File: src/rtl/alu_cmd_sequencer_if.sv
// rtl/alu_cmd_sequencer_if.sv - command and response valid/ready channels of the ALU sequencer
interface alu_cmd_sequencer_if #(
    parameter int WIDTH = 4
);
    logic             cmd_valid;
    logic             cmd_ready;
    logic [2:0]       cmd_op;
    logic [WIDTH-1:0] cmd_data;
    logic             rsp_valid;
    logic             rsp_ready;
    logic [WIDTH-1:0] rsp_data;
    logic             rsp_ovf;

    // Client side: issues commands, consumes responses
    modport master (
        output cmd_valid, cmd_op, cmd_data, rsp_ready,
        input  cmd_ready, rsp_valid, rsp_data, rsp_ovf
    );

    // Sequencer side: accepts commands, produces responses
    modport slave (
        input  cmd_valid, cmd_op, cmd_data, rsp_ready,
        output cmd_ready, rsp_valid, rsp_data, rsp_ovf
    );
endinterface

File: src/rtl/alu_cmd_sequencer.sv
// rtl/alu_cmd_sequencer.sv - accumulator command sequencer driving an external 4-bit ALU (option: ALU_SAT_EN clamps ADD/SUB overflow)
module alu_cmd_sequencer #(
    parameter int WIDTH = 4,
    parameter int CNT_W = 8
) (
    input  logic              i_clk,
    input  logic              i_rst_n,
    alu_cmd_sequencer_if.slave bus,
    output logic [WIDTH-1:0]  o_alu_a,
    output logic [WIDTH-1:0]  o_alu_b,
    output logic [2:0]        o_alu_op,
    input  logic [WIDTH-1:0]  i_alu_out,
    input  logic              i_alu_overflow,
    output logic              o_sticky_ovf,
    output logic [CNT_W-1:0]  o_op_count
);
    localparam logic [2:0] OP_ADD  = 3'b000;
    localparam logic [2:0] OP_SUB  = 3'b001;
    localparam logic [2:0] OP_CLRF = 3'b110;
    localparam logic [2:0] OP_LOAD = 3'b111;

    typedef enum logic [1:0] {
        S_IDLE  = 2'd0,
        S_ISSUE = 2'd1,
        S_RESP  = 2'd2
    } state_t;

    state_t           r_state;
    logic [WIDTH-1:0] r_acc;
    logic [WIDTH-1:0] r_alu_a;
    logic [WIDTH-1:0] r_alu_b;
    logic [2:0]       r_alu_op;
    logic             r_rsp_valid;
    logic [WIDTH-1:0] r_rsp_data;
    logic             r_rsp_ovf;
    logic             r_sticky_ovf;
    logic [CNT_W-1:0] r_op_count;

    logic [WIDTH-1:0] w_result;

`ifdef ALU_SAT_EN
    logic             w_is_arith;
    logic             w_clamp;
    logic [WIDTH-1:0] w_limit;

    // Signed overflow on ADD/SUB can only go past the limit on the side of operand A's sign
    assign w_is_arith = (r_alu_op == OP_ADD) || (r_alu_op == OP_SUB);
    assign w_clamp    = w_is_arith && i_alu_overflow;
    assign w_limit    = r_alu_a[WIDTH-1] ? {1'b1, {(WIDTH-1){1'b0}}}
                                         : {1'b0, {(WIDTH-1){1'b1}}};
    assign w_result   = w_clamp ? w_limit : i_alu_out;
`else
    assign w_result   = i_alu_out;
`endif

    // Ready only in IDLE, and forced low while reset is held so nothing is accepted during reset
    assign bus.cmd_ready = (r_state == S_IDLE) && i_rst_n;
    assign bus.rsp_valid = r_rsp_valid;
    assign bus.rsp_data  = r_rsp_data;
    assign bus.rsp_ovf   = r_rsp_ovf;
    assign o_alu_a       = r_alu_a;
    assign o_alu_b       = r_alu_b;
    assign o_alu_op      = r_alu_op;
    assign o_sticky_ovf  = r_sticky_ovf;
    assign o_op_count    = r_op_count;

    // Sequencer FSM: accept command, run one ALU cycle if needed, hold response until taken
    always_ff @(posedge i_clk or negedge i_rst_n) begin
        if (!i_rst_n) begin
            r_state      <= S_IDLE;
            r_acc        <= '0;
            r_alu_a      <= '0;
            r_alu_b      <= '0;
            r_alu_op     <= '0;
            r_rsp_valid  <= 1'b0;
            r_rsp_data   <= '0;
            r_rsp_ovf    <= 1'b0;
            r_sticky_ovf <= 1'b0;
            r_op_count   <= '0;
        end else begin
            case (r_state)
                S_IDLE: begin
                    if (bus.cmd_valid) begin
                        if (bus.cmd_op == OP_LOAD) begin
                            r_acc       <= bus.cmd_data;
                            r_rsp_data  <= bus.cmd_data;
                            r_rsp_ovf   <= 1'b0;
                            r_rsp_valid <= 1'b1;
                            r_state     <= S_RESP;
                        end else if (bus.cmd_op == OP_CLRF) begin
                            r_sticky_ovf <= 1'b0;
                            r_rsp_data   <= r_acc;
                            r_rsp_ovf    <= 1'b0;
                            r_rsp_valid  <= 1'b1;
                            r_state      <= S_RESP;
                        end else begin
                            // Op 101 is forwarded as-is; the ALU answers it with zero
                            r_alu_a  <= r_acc;
                            r_alu_b  <= bus.cmd_data;
                            r_alu_op <= bus.cmd_op;
                            r_state  <= S_ISSUE;
                        end
                    end
                end
                S_ISSUE: begin
                    r_acc        <= w_result;
                    r_rsp_data   <= w_result;
                    r_rsp_ovf    <= i_alu_overflow;
                    r_sticky_ovf <= r_sticky_ovf | i_alu_overflow;
                    r_rsp_valid  <= 1'b1;
                    r_state      <= S_RESP;
                end
                S_RESP: begin
                    if (bus.rsp_ready) begin
                        r_rsp_valid <= 1'b0;
                        if (r_op_count != {CNT_W{1'b1}}) begin
                            r_op_count <= r_op_count + {{(CNT_W-1){1'b0}}, 1'b1};
                        end
                        r_state <= S_IDLE;
                    end
                end
                default: begin
                    r_state <= S_IDLE;
                end
            endcase
        end
    end
endmodule

File: src/flat_wrapper.sv
// flat-port wrapper written by rule: the top's interface ports become plain ports
module alu_cmd_sequencer_flat 
#(
    parameter int WIDTH = 4,
    parameter int CNT_W = 8
)
  (i_clk, i_rst_n, o_alu_a, o_alu_b, o_alu_op, i_alu_out, i_alu_overflow, o_sticky_ovf, o_op_count, bus_cmd_valid, bus_cmd_op, bus_cmd_data, bus_rsp_ready, bus_cmd_ready, bus_rsp_valid, bus_rsp_data, bus_rsp_ovf);
  alu_cmd_sequencer_if #(.WIDTH(WIDTH)) bus_i ();
  input  logic i_clk;
  input  logic i_rst_n;
  output logic [WIDTH-1:0] o_alu_a;
  output logic [WIDTH-1:0] o_alu_b;
  output logic [2:0] o_alu_op;
  input  logic [WIDTH-1:0] i_alu_out;
  input  logic i_alu_overflow;
  output logic o_sticky_ovf;
  output logic [CNT_W-1:0] o_op_count;
  input wire logic [$bits(bus_i.cmd_valid)-1:0] bus_cmd_valid;
  input wire logic [$bits(bus_i.cmd_op)-1:0] bus_cmd_op;
  input wire logic [$bits(bus_i.cmd_data)-1:0] bus_cmd_data;
  input wire logic [$bits(bus_i.rsp_ready)-1:0] bus_rsp_ready;
  output wire logic [$bits(bus_i.cmd_ready)-1:0] bus_cmd_ready;
  output wire logic [$bits(bus_i.rsp_valid)-1:0] bus_rsp_valid;
  output wire logic [$bits(bus_i.rsp_data)-1:0] bus_rsp_data;
  output wire logic [$bits(bus_i.rsp_ovf)-1:0] bus_rsp_ovf;
  assign bus_i.cmd_valid = bus_cmd_valid;
  assign bus_i.cmd_op = bus_cmd_op;
  assign bus_i.cmd_data = bus_cmd_data;
  assign bus_i.rsp_ready = bus_rsp_ready;
  assign bus_cmd_ready = bus_i.cmd_ready;
  assign bus_rsp_valid = bus_i.rsp_valid;
  assign bus_rsp_data = bus_i.rsp_data;
  assign bus_rsp_ovf = bus_i.rsp_ovf;
  alu_cmd_sequencer #(.WIDTH(WIDTH), .CNT_W(CNT_W)) u_core (.i_clk(i_clk), .i_rst_n(i_rst_n), .bus(bus_i), .o_alu_a(o_alu_a), .o_alu_b(o_alu_b), .o_alu_op(o_alu_op), .i_alu_out(i_alu_out), .i_alu_overflow(i_alu_overflow), .o_sticky_ovf(o_sticky_ovf), .o_op_count(o_op_count));
endmodule
File: config.mk
export PLATFORM = asap7
export DESIGN_NAME = alu_cmd_sequencer_flat
export DESIGN_NICKNAME = d
export VERILOG_FILES = /design/src/rtl/alu_cmd_sequencer_if.sv /design/src/rtl/alu_cmd_sequencer.sv /design/src/flat_wrapper.sv
export SDC_FILE = /design/constraint.sdc
export NUM_CORES = 1
export LEC_CHECK = 0
export BUFFER_PORTS_ARGS = -buffer_cell BUFx2_ASAP7_75t_R
export CAP_MARGIN = 0
export CELL_PAD_IN_SITES_DETAIL_PLACEMENT = 2
export CELL_PAD_IN_SITES_GLOBAL_PLACEMENT = 2
export CORE_MARGIN = 2
export CORE_UTILIZATION = 38
export CORNER = TC
export CTS_CLUSTER_SIZE = 28
export DETAILED_ROUTE_END_ITERATION = 10
export GPL_TIMING_DRIVEN = 0
export PLACE_DENSITY_LB_ADDON = 0.2
export SLEW_MARGIN = 20
export SYNTH_ARGS = -nofsm -noshare
export SYNTH_HDL_FRONTEND = slang
export SYNTH_SLANG_ARGS = --single-unit
File: constraint.sdc
# times in ps, capacitances in fF
create_clock -name i_clk -period 466 [get_ports i_clk]
set_input_delay 23.3 -clock i_clk [delete_from_list [all_inputs] [get_ports i_clk]]
set_output_delay 23.3 -clock i_clk [all_outputs]
set_load 5 [all_outputs]
**Word level (Yosys, flattened, before mapping)**

Cells that the tools add are included.

- $add $sub $neg: 1
- Eq/ne operators: 11
- Muxes and demuxes: 24
- Bitwise gates (word level): 3
- Reductions and logical operators: 11

Operator list:

| operator | number |
|---|---|
| $mux 4 | 5 |
| $pmux 4 s2 | 2 |
| $reduce_and 4->1 | 3 |
| $ne 2x2->1 const B | 5 |
| $mux 1 | 9 |
| $reduce_and 3->1 | 3 |
| $add 8x1->8 const B | 1 |
| $mux 2 | 4 |
| $ne 8x8->1 const B | 1 |
| $eq 3x3->1 const B | 2 |
| $pmux 2 s3 | 1 |
| $pmux 1 s2 | 2 |
| $ne 3x3->1 const B | 1 |
| $pmux 1 s3 | 1 |
| $reduce_bool 3->1 | 1 |
| $eq 2x1->1 const B | 1 |
| $eq 2x2->1 const B | 1 |
| $logic_not 2->1 | 1 |
| $not 1->1 | 2 |
| $reduce_and 2->1 | 1 |
| $reduce_bool 2->1 | 1 |
| $logic_and 1x1->1 | 1 |
| $or 1x1->1 | 1 |

- Register bits: 32
- Bits of input ports: 16
- Output and inout port bits: 27
- Word-level logic and storage cells: 60

**Depth between registers and ports, before layout**

Gate-level depths: netlist (run 1).

- Depth after elaboration: 5
- Gate-level depth with buffers: 6
- Mapped depth without buffers: 4

**Worst setup path after synthesis (run 1)**

Ideal clock, no wire load.

- Kind: reg2reg
- From: register u_core.r_op_count[0], in the netlist u_core.o_op_count[0]
- To: register u_core.r_op_count[5], in the netlist u_core.o_op_count[5]
- Library setup time: 27.9 ps
- Arrival: 230.5 ps
- Required time: 438.1 ps
- Slack: 207.5 ps
- Stages on the path, launching flop included: 5
- Buffers on the path: 0
- Clock period less this slack: 258.5 ps
- Cell sequence: DFFASRHQNx1 > OR4x2 > OR4x2 > OR3x1 > XNOR2x1

- Word-level cells in the longest chain between the ends: 2
- Elaborated cells on any way between the ends: 3
- Classes of those cells: add/sub: 1; eq/ne: 1; reduce/logical: 1

RTL lines:

| item | line | source |
|---|---|---|
| from (decl) | alu_cmd_sequencer.sv:37 | `logic [CNT_W-1:0] r_op_count;` |
| from (signal assigned) | alu_cmd_sequencer.sv:117 | `r_op_count <= r_op_count + {{(CNT_W-1){1'b0}}, 1'b1};` |
| branches (longest 2 deep; another with $add 8x1->8) | - |  |

Parallel ways; which one is timed is not known.
A chain may end at the register's enable or synchronous reset.

**Final worst setup path (run 1)**

Ends and elaborated chain as after synthesis.

==> results.md, run 1 <==
- M4 WL: about 53 µm
- Gpl congestion: approximately 0.55
- Largest net degree at the start of global routing: 34
- Post-DP HPWL: between 400 and 500 µm
- DR pass1 iterations: 3
- Outcome: completed
- Fin. max-slew vios: 0
- Main combinational cell family by area after synthesis: compound AO/OA/AOI/OAI gates
- Starting Density: 0.4034
- H-Tree Depth: 2
- Xor/xnor share of the synthesized area: 0.01404
- WHS: around 6.6 ps
- Drt wl/cell: between 1.5 and 2 µm
- RSZ-0062 raised after global routing: no
- Fin util: 0.5350
- CTS tree: built
- CP required: ~500 ps
- Residual DRC count: 0
- Actual slew at the worst max-slew pin: 145.9 ps
- Minimum clock period: 266.5 ps
- Die H: 11.93 µm
- Wire length of the first global-routing pass: roughly 950 µm
- Synthesized instance count: 168
- Ys Warns: 1
- Worst path max stage delay: between 70 and 80 ps
- Rel. slew slack: 0.5440
- Synth cell types: 25
- Compound-Gate Fraction of Synth Area: 0.2137
- Grt ovf: 0
- Pwr Density: between 10000 and 15000 nW/µm²
- LEAKAGE: just under 20 nW
- Clock skew: 4.707 ps
- Slowest CP cell: DFFASRHQNx1
- IO Pins: 43
- CP Class: register to register
- Startpoint Class: register
- Worst vdd ir: approximately 0.0018 V
- GRT Total Usage: 0.05354
- Number of global-route vias before repair: 1910
- CP Capture Type: register
- Synth top area share: 0.5079
- Layout cell share with drive strength beyond 1: 0.3498
- M2 Wirelength: approximately 200 µm
- Fin crit share: 0.5719
- 1st-iter DRT viols: 29
- Post-CTS Resized: 0
- Worst EP arrival: roughly 300 ps
- Root Buffer: BUFx2
- Peak Freq: roughly 3800 MHz
- Post-route antenna net violation count: 0
- Placement Setup Slack: about 200 ps
- Port Buffers: 42
- Setup ws final: 199.5 ps
- Synth area leader: DFFASRHQNx1
- Register area share after synthesis: 0.5079
- Post-Syn Area: roughly 24 µm²
- Clock Sinks: 32
- Postcts setup bufs: 0
- Clock Latency Late Sink: a little over 50 ps
- Adder-cell share of the synthesized area: 0
- Chip Width: approximately 12 µm
- FP Rows: 28
- Vias per cell: between 5 and 6
- Final TNS setup: 0 ps
- Worst Path Max Fanout: 6
- Nets@finish: about 280
- Die area: roughly 140 µm²
- Core box area: approximately 59 µm²
- Worst path cell trace: OR4x2 > OR4x2 > OR3x1 > XNOR2x1
- CTS max path bufs: 2
- Syn-to-layout area delta: 32.60%
- Final setup fails: 0
- Fin. Hold Viols: 0
- Via Count: roughly 1800
- CTS Buf Count: 5
- Avg Cell Area, Syn: roughly 0.14 µm²
- Detailed Route WL: 595 µm
- Ranking of synthesized cells by area: DFFASRHQNx1 (51%), INVx1 (6.4%), NOR2x1 (5.1%), AOI21x1 (4.4%), NAND2x1 (4.0%)
- Critical Path Most Common Cell: OR4x2
- Hold Crit Class: input pin to register
- Total power: around 0.43 mW
- Simple-Gate Fraction of Synth Area: 0.1740
- Number of max-cap violations: 0
- N_diodes: 0
- Clock-pin slew on the worst setup and hold paths: between 30 and 40 ps
- Yosys reg bits: 32
- M3 WL: 315 µm
through the flow:
| stage | area (µm²) | instances |
|---|---|---|
| finish | 31.67 | 319 |
| global route | 31.67 | 319 |
| CTS | 31.67 | 319 |
| detailed placement | 29.93 | 297 |
| global placement | 29.93 | 297 |
| floorplan | 25.24 | 199 |
worst max-delay path, delay by kind of cell (launching register included):
family | cells | cell delay (ps)
flops | 1 | 80
xor+xnor | 1 | 14
simple gates | 3 | 155
state kept, by name, summed over array words and instances, names as in the netlist:
register and flops:
u_core.bus.rsp_data 4, u_core.bus.rsp_ovf 1, u_core.bus.rsp_valid 1, u_core.o_alu_a 4, u_core.o_alu_b 4, u_core.o_alu_op 3
u_core.o_op_count 8, u_core.o_sticky_ovf 1, u_core.r_acc 4, u_core.r_state 2
synthesized netlist by cell type:
| cell type | count |
|---|---|
| AND2x2 | 3 |
| AND3x1 | 3 |
| AND4x1 | 3 |
| AO21x1 | 10 |
| AO221x1 | 4 |
| AO32x1 | 1 |
| AOI21x1 | 9 |
| AOI22x1 | 5 |
| BUFx2 | 8 |
| DFFASRHQNx1 | 32 |
| INVx1 | 35 |
| NAND2x1 | 11 |
| NAND3x1 | 1 |
| NOR2x1 | 14 |
| OA211x2 | 4 |
| OA21x2 | 8 |
| OAI21x1 | 4 |
| OR2x2 | 2 |
| OR3x1 | 4 |
| OR4x1 | 1 |
| OR4x2 | 2 |
| OR5x1 | 1 |
| TIEHIx1 | 1 |
| XNOR2x1 | 1 |
| XNOR2x2 | 1 |
path summary, 6_finish.rpt:
path	startpoint	slack [ps]	cells after the start	end
setup / recovery	u_core.o_op_count[0]	199	4	u_core.o_op_count[5]
hold / removal	i_alu_overflow	7	3	u_core.o_sticky_ovf
max in group asynchronous	i_rst_n	424	2	u_core.o_alu_b[1]
min in group asynchronous	i_rst_n	9	2	u_core.bus.rsp_data[2]
setup reg to reg	u_core.o_op_count[0]	199	4	u_core.o_op_count[5]
hold reg to reg	u_core.bus.rsp_data[0]	56	1	u_core.bus.rsp_data[0]
routing by layer:
layer,vias up,global-route usage,share of wire
M7,-,0,0
M6,0,0,0
M5,0,0.02007,0.050
M4,31,0.02499,0.089
M3,80,0.1202,0.53
M2,1006,0.09366,0.33
M1,700,-,-
power breakdown:
group / total (mW) / internal (mW) / switching [mW]
Clock: 0.0510 / 0.0228 / 0.0282
Combinational: 0.213 / 0.0850 / 0.128
Sequential: 0.164 / 0.133 / 0.0309
repair_timing:
| action | in CTS | in global routing |
|---|---|---|
| endpoints found under the setup margin | 0 | 0 |
| endpoints found under the hold margin | 46 | 0 |
| hold buffers | 14 | 0 |
cells by family after synthesis:
family          after synthesis
other cells                   1
xor+xnor                      2
buf+inv                      43
simple gates                 45
compound gates               45
flops                        32
layout by cell type, fill, tap and decap left out:
cell type | netlist | layout
BUFx2 | 8 | 70
INVx1 | 35 | 35
DFFASRHQNx1 | 32 | 32
TIEHIx1 | 1 | 32
NOR2x1 | 14 | 14
NAND2x1 | 11 | 11
AO21x1 | 10 | 10
AOI21x1 | 9 | 9
OA21x2 | 8 | 8
AOI22x1 | 5 | 5
OR3x1 | 4 | 4
OAI21x1 | 4 | 4
OA211x2 | 4 | 4
AO221x1 | 4 | 4
AND3x1 | 3 | 3
AND4x1 | 3 | 3
AND2x2 | 3 | 3
OR4x2 | 2 | 2
OR2x2 | 2 | 2
XNOR2x2 | 1 | 1
NAND3x1 | 1 | 1
AO32x1 | 1 | 1
OR4x1 | 1 | 1
XNOR2x1 | 1 | 1
OR5x1 | 1 | 1
BUFx10 | 0 | 1
INVx3 | 0 | 1
cell type report:
type                            count  area, µm²
Tap cell                           56      1.633
Timing Repair Buffer               56      4.082
Clock inverter                      1    0.07290
Inverter                           35      1.531
Multi-Input combinational cell     92      9.594
Fill cell                         459      27.53
Sequential cell                    32      12.13
Buffer                              8     0.5832
Clock buffer                        7     0.6415
Tie cell                           32      1.400
Power figures use the tool's default switching activity.
==> run 2, diff against run 1 <==
CORE_UTILIZATION = 32   (was 38)
clock period = 227 ps   (was 466 ps; I/O delays follow)
==> run 2 against run 1 <==
Against the previous run: the flow now finishes with violations (negative setup slack); die area increased by 12%; first-iteration DRC count up 48%; sequential power rose by 100%; via count grew 4.2%; global-route usage fell by 0.78 points; critical path depth did not move; setup slack got worse by 220 ps; maximum frequency increased by 6.4%; largest cell class unchanged; highest routed layer unchanged.
==> results.md, run 2 (same netlist as run 1, synthesis figures left out) <==
- Outcome: finished, violations left (was completed)
- Failing checks: negative setup slack
- Critical Path Most Common Cell: OR4x2 (unchanged)
- Final Instance Count excl. Fillers: 349 (was 319)
- Fin util: 0.4782 (was 0.5350)
- Starting Density: 0.3323 (was 0.4034)
- CTS Buf Count: 5 (unchanged)
- Fin. Hold Viols: 0 (unchanged)
- CTS max path bufs: 2 (unchanged)
- Port Buffers: 42 (unchanged)
- Chip Width: 12.64 µm (was 11.93 µm)
- Grt ovf: 0 (unchanged)
- Net Sw Frac: 0.4178 (was 0.4374)
- Startpoint Class: register (unchanged)
- CTS tree: built (unchanged)
- Number of global-route vias before repair: 1932 (was 1910)
- 1st-iter DRT viols: 43 (was 29)
- Via Count: 1894 (was 1817)
- Layout cell share with drive strength beyond 1: 0.4077 (was 0.3498)
- GRT Total Usage: 0.04570 (was 0.05354)
- Cell area after layout: 34.37 µm² (was 31.67 µm²)
- Worst vdd ir: 0.003993 V (was 0.001807 V)
- Worst path max stage delay: 72 ps (was 80 ps)
- Drt wl/cell: 1.696 µm (was 1.865 µm)
- Placed inst area: 30.11 µm² (was 29.93 µm²)
- Worst EP arrival: 283 ps (was 300 ps)
- RSZ-0062 raised after global routing: yes (was no)
- Vias per cell: 5.427 (was 5.696)
- Fin crit share: 1.104 (was 0.5719)
- Number of max-cap violations: 0 (unchanged)
- Detailed Route WL: 592 µm (was 595 µm)
- Max reg flops: 8 (unchanged)
- Minimum clock period: 250.5 ps (was 266.5 ps)
- Comb pwr share: 0.534 (was 0.498)
- Clock-pin slew on the worst setup and hold paths: 29 ps (was 30 ps)
- Switching pwr: 0.3899 mW (was 0.1873 mW)
- Placement Setup Slack: -39.65 ps (was 199.7 ps)
- WHS: 1.172 ps (was 6.629 ps)
- CP required: 260 ps (was 500 ps)
- Hold Crit Class: input pin to register (unchanged)
- Slowest CP cell: DFFASRHQNx1 (unchanged)
- Root Buffer: BUFx2 (unchanged)
- Fill count: 505 (was 459)
- Pint: 0.5432 mW (was 0.2410 mW)
- Wire length of the first global-routing pass: 965 µm (was 945 µm)
- Residual DRC count: 0 (unchanged)
- Worst Path Max Fanout: 5 (was 6)
- CP bufs+invs: 0 (unchanged)
- Die H: 12.64 µm (was 11.93 µm)
- Fin. max-slew vios: 0 (unchanged)
- Clk pwr share: 0.114 (was 0.119)
- Peak Freq: 3992 MHz (was 3752 MHz)
- Nets@finish: 303 (was 278)
- N_diodes: 0 (unchanged)
- Worst path depth: 4 (unchanged)
- Clock Latency Late Sink: 50 ps (was 51 ps)
- Most frequent cells in the layout: BUFx2 (73), INVx1 (34), DFFASRHQNx1 (32), TIEHIx1 (32), BUFx3 (16) (was BUFx2 (70), INVx1 (35), DFFASRHQNx1 (32), TIEHIx1 (32), NOR2x1 (14))
- Clock skew: 3.637 ps (was 4.707 ps)
- Rel. slew slack: 0.5626 (was 0.5440)
- CP Class: register to register (unchanged)
- FP Rows: 31 (was 28)
- Final TNS setup: -75.91 ps (was 0 ps)
- IO Pins: 43 (unchanged)
- Sequential share of power: 0.352 (was 0.383)
- CP delay by family, top: simple AND/OR/NAND/NOR gates (unchanged)
- Setup ws final: -23.52 ps (was 199.5 ps)
- Actual slew at the worst max-slew pin: 140.0 ps (was 145.9 ps)
- Placed insts: 303 (was 297)
- Final setup fails: 5 (was 0)
- Pwr Density: 27150 nW/µm² (was 13530 nW/µm²)
- DR pass1 iterations: 3 (unchanged)
- Worst path cell trace: OR4x2 > OR4x2 > OR3x1 > XNOR2x1 (unchanged)
- LEAKAGE: 23.67 nW (was 19.85 nW)
- Gpl congestion: 0.5317 (was 0.5463)
- Clock Sinks: 32 (unchanged)
- Total power: 0.9331 mW (was 0.4283 mW)
- Leading cell type in the layout, fill and taps excluded: BUFx2 (unchanged)
- Core box area: 71.86 µm² (was 59.19 µm²)
- Post-DP HPWL: 439.9 µm (was 449.9 µm)
- Post-route antenna net violation count: 0 (unchanged)
- FF-to-FF setup slack: -24 ps (was 199 ps)
- H-Tree Depth: 2 (unchanged)
- Syn-to-layout area delta: 43.90% (was 32.60%)
- Die area: 159.7 µm² (was 142.3 µm²)
- CP Capture Type: register (unchanged)
- Largest net degree at the start of global routing: 32 (was 34)
- Worst hold stages: 4 (was 3)
- Cells on worst reg2reg path: 4 (unchanged)
-- run 2: path summary, 6_finish.rpt --
path / endpoint / startpoint
max in group asynchronous: u_core.o_alu_a[2] / i_rst_n
setup / recovery: u_core.o_op_count[5] / u_core.o_op_count[2]
hold / removal: u_core.bus.rsp_data[0] / i_alu_out[0]
setup reg to reg: u_core.o_op_count[5] / u_core.o_op_count[2]
hold reg to reg: u_core.bus.rsp_data[0] / u_core.bus.rsp_data[0]
min in group asynchronous: u_core.o_alu_a[1] / i_rst_n
-- run 2: power by group through the flow --
stage                     Sequential [mW]  Combinational [mW]  Clock, mW
after floorplan                     0.332               0.330          0
after global placement              0.342               0.433          0
after detailed placement            0.342               0.437          0
after CTS                           0.330               0.471      0.109
after global routing                0.335               0.527      0.114
final                               0.329               0.498      0.106
-- run 2: layout make-up --
type | count | area, µm² | share of cell area
tap | 62 | 1.808 | 0.05261
tie | 32 | 1.400 | 0.04073
multi-input combinational | 92 | 9.594 | 0.2792
clock buffer | 7 | 0.7144 | 0.02079
inverter | 35 | 1.545 | 0.04497
timing repair buffer | 81 | 6.109 | 0.1778
sequential | 32 | 12.13 | 0.3530
buffer | 8 | 1.064 | 0.03097
-- run 2: routing by layer --
metal | up-vias | wire (µm) | GRT usage
M5 | 0 | 16 | 0.01181
M3 | 81 | 265 | 0.08332
M7 | - | 0 | 0
M4 | 23 | 54 | 0.02305
M2 | 1041 | 256 | 0.1055
M6 | 0 | 0 | 0
M1 | 749 | - | -
-- run 2: worst min-delay path, stage by stage --
cell and delay, ps:
BUFx2 15, BUFx2 19, AOI21x1 12, AOI22x1 11
-- run 2: repair_timing --
| item | 4_1_cts | 5_1_grt |
|---|---|---|
| endpoints found under the setup margin | 21 | 20 |
| setup buffers | 6 | 7 |
| gates resized for setup | 8 | 9 |
| gates cloned | 0 | 0 |
| hold buffers | 25 | 1 |
| pin swaps | 2 | 3 |
| endpoints found under the hold margin | 50 | 1 |
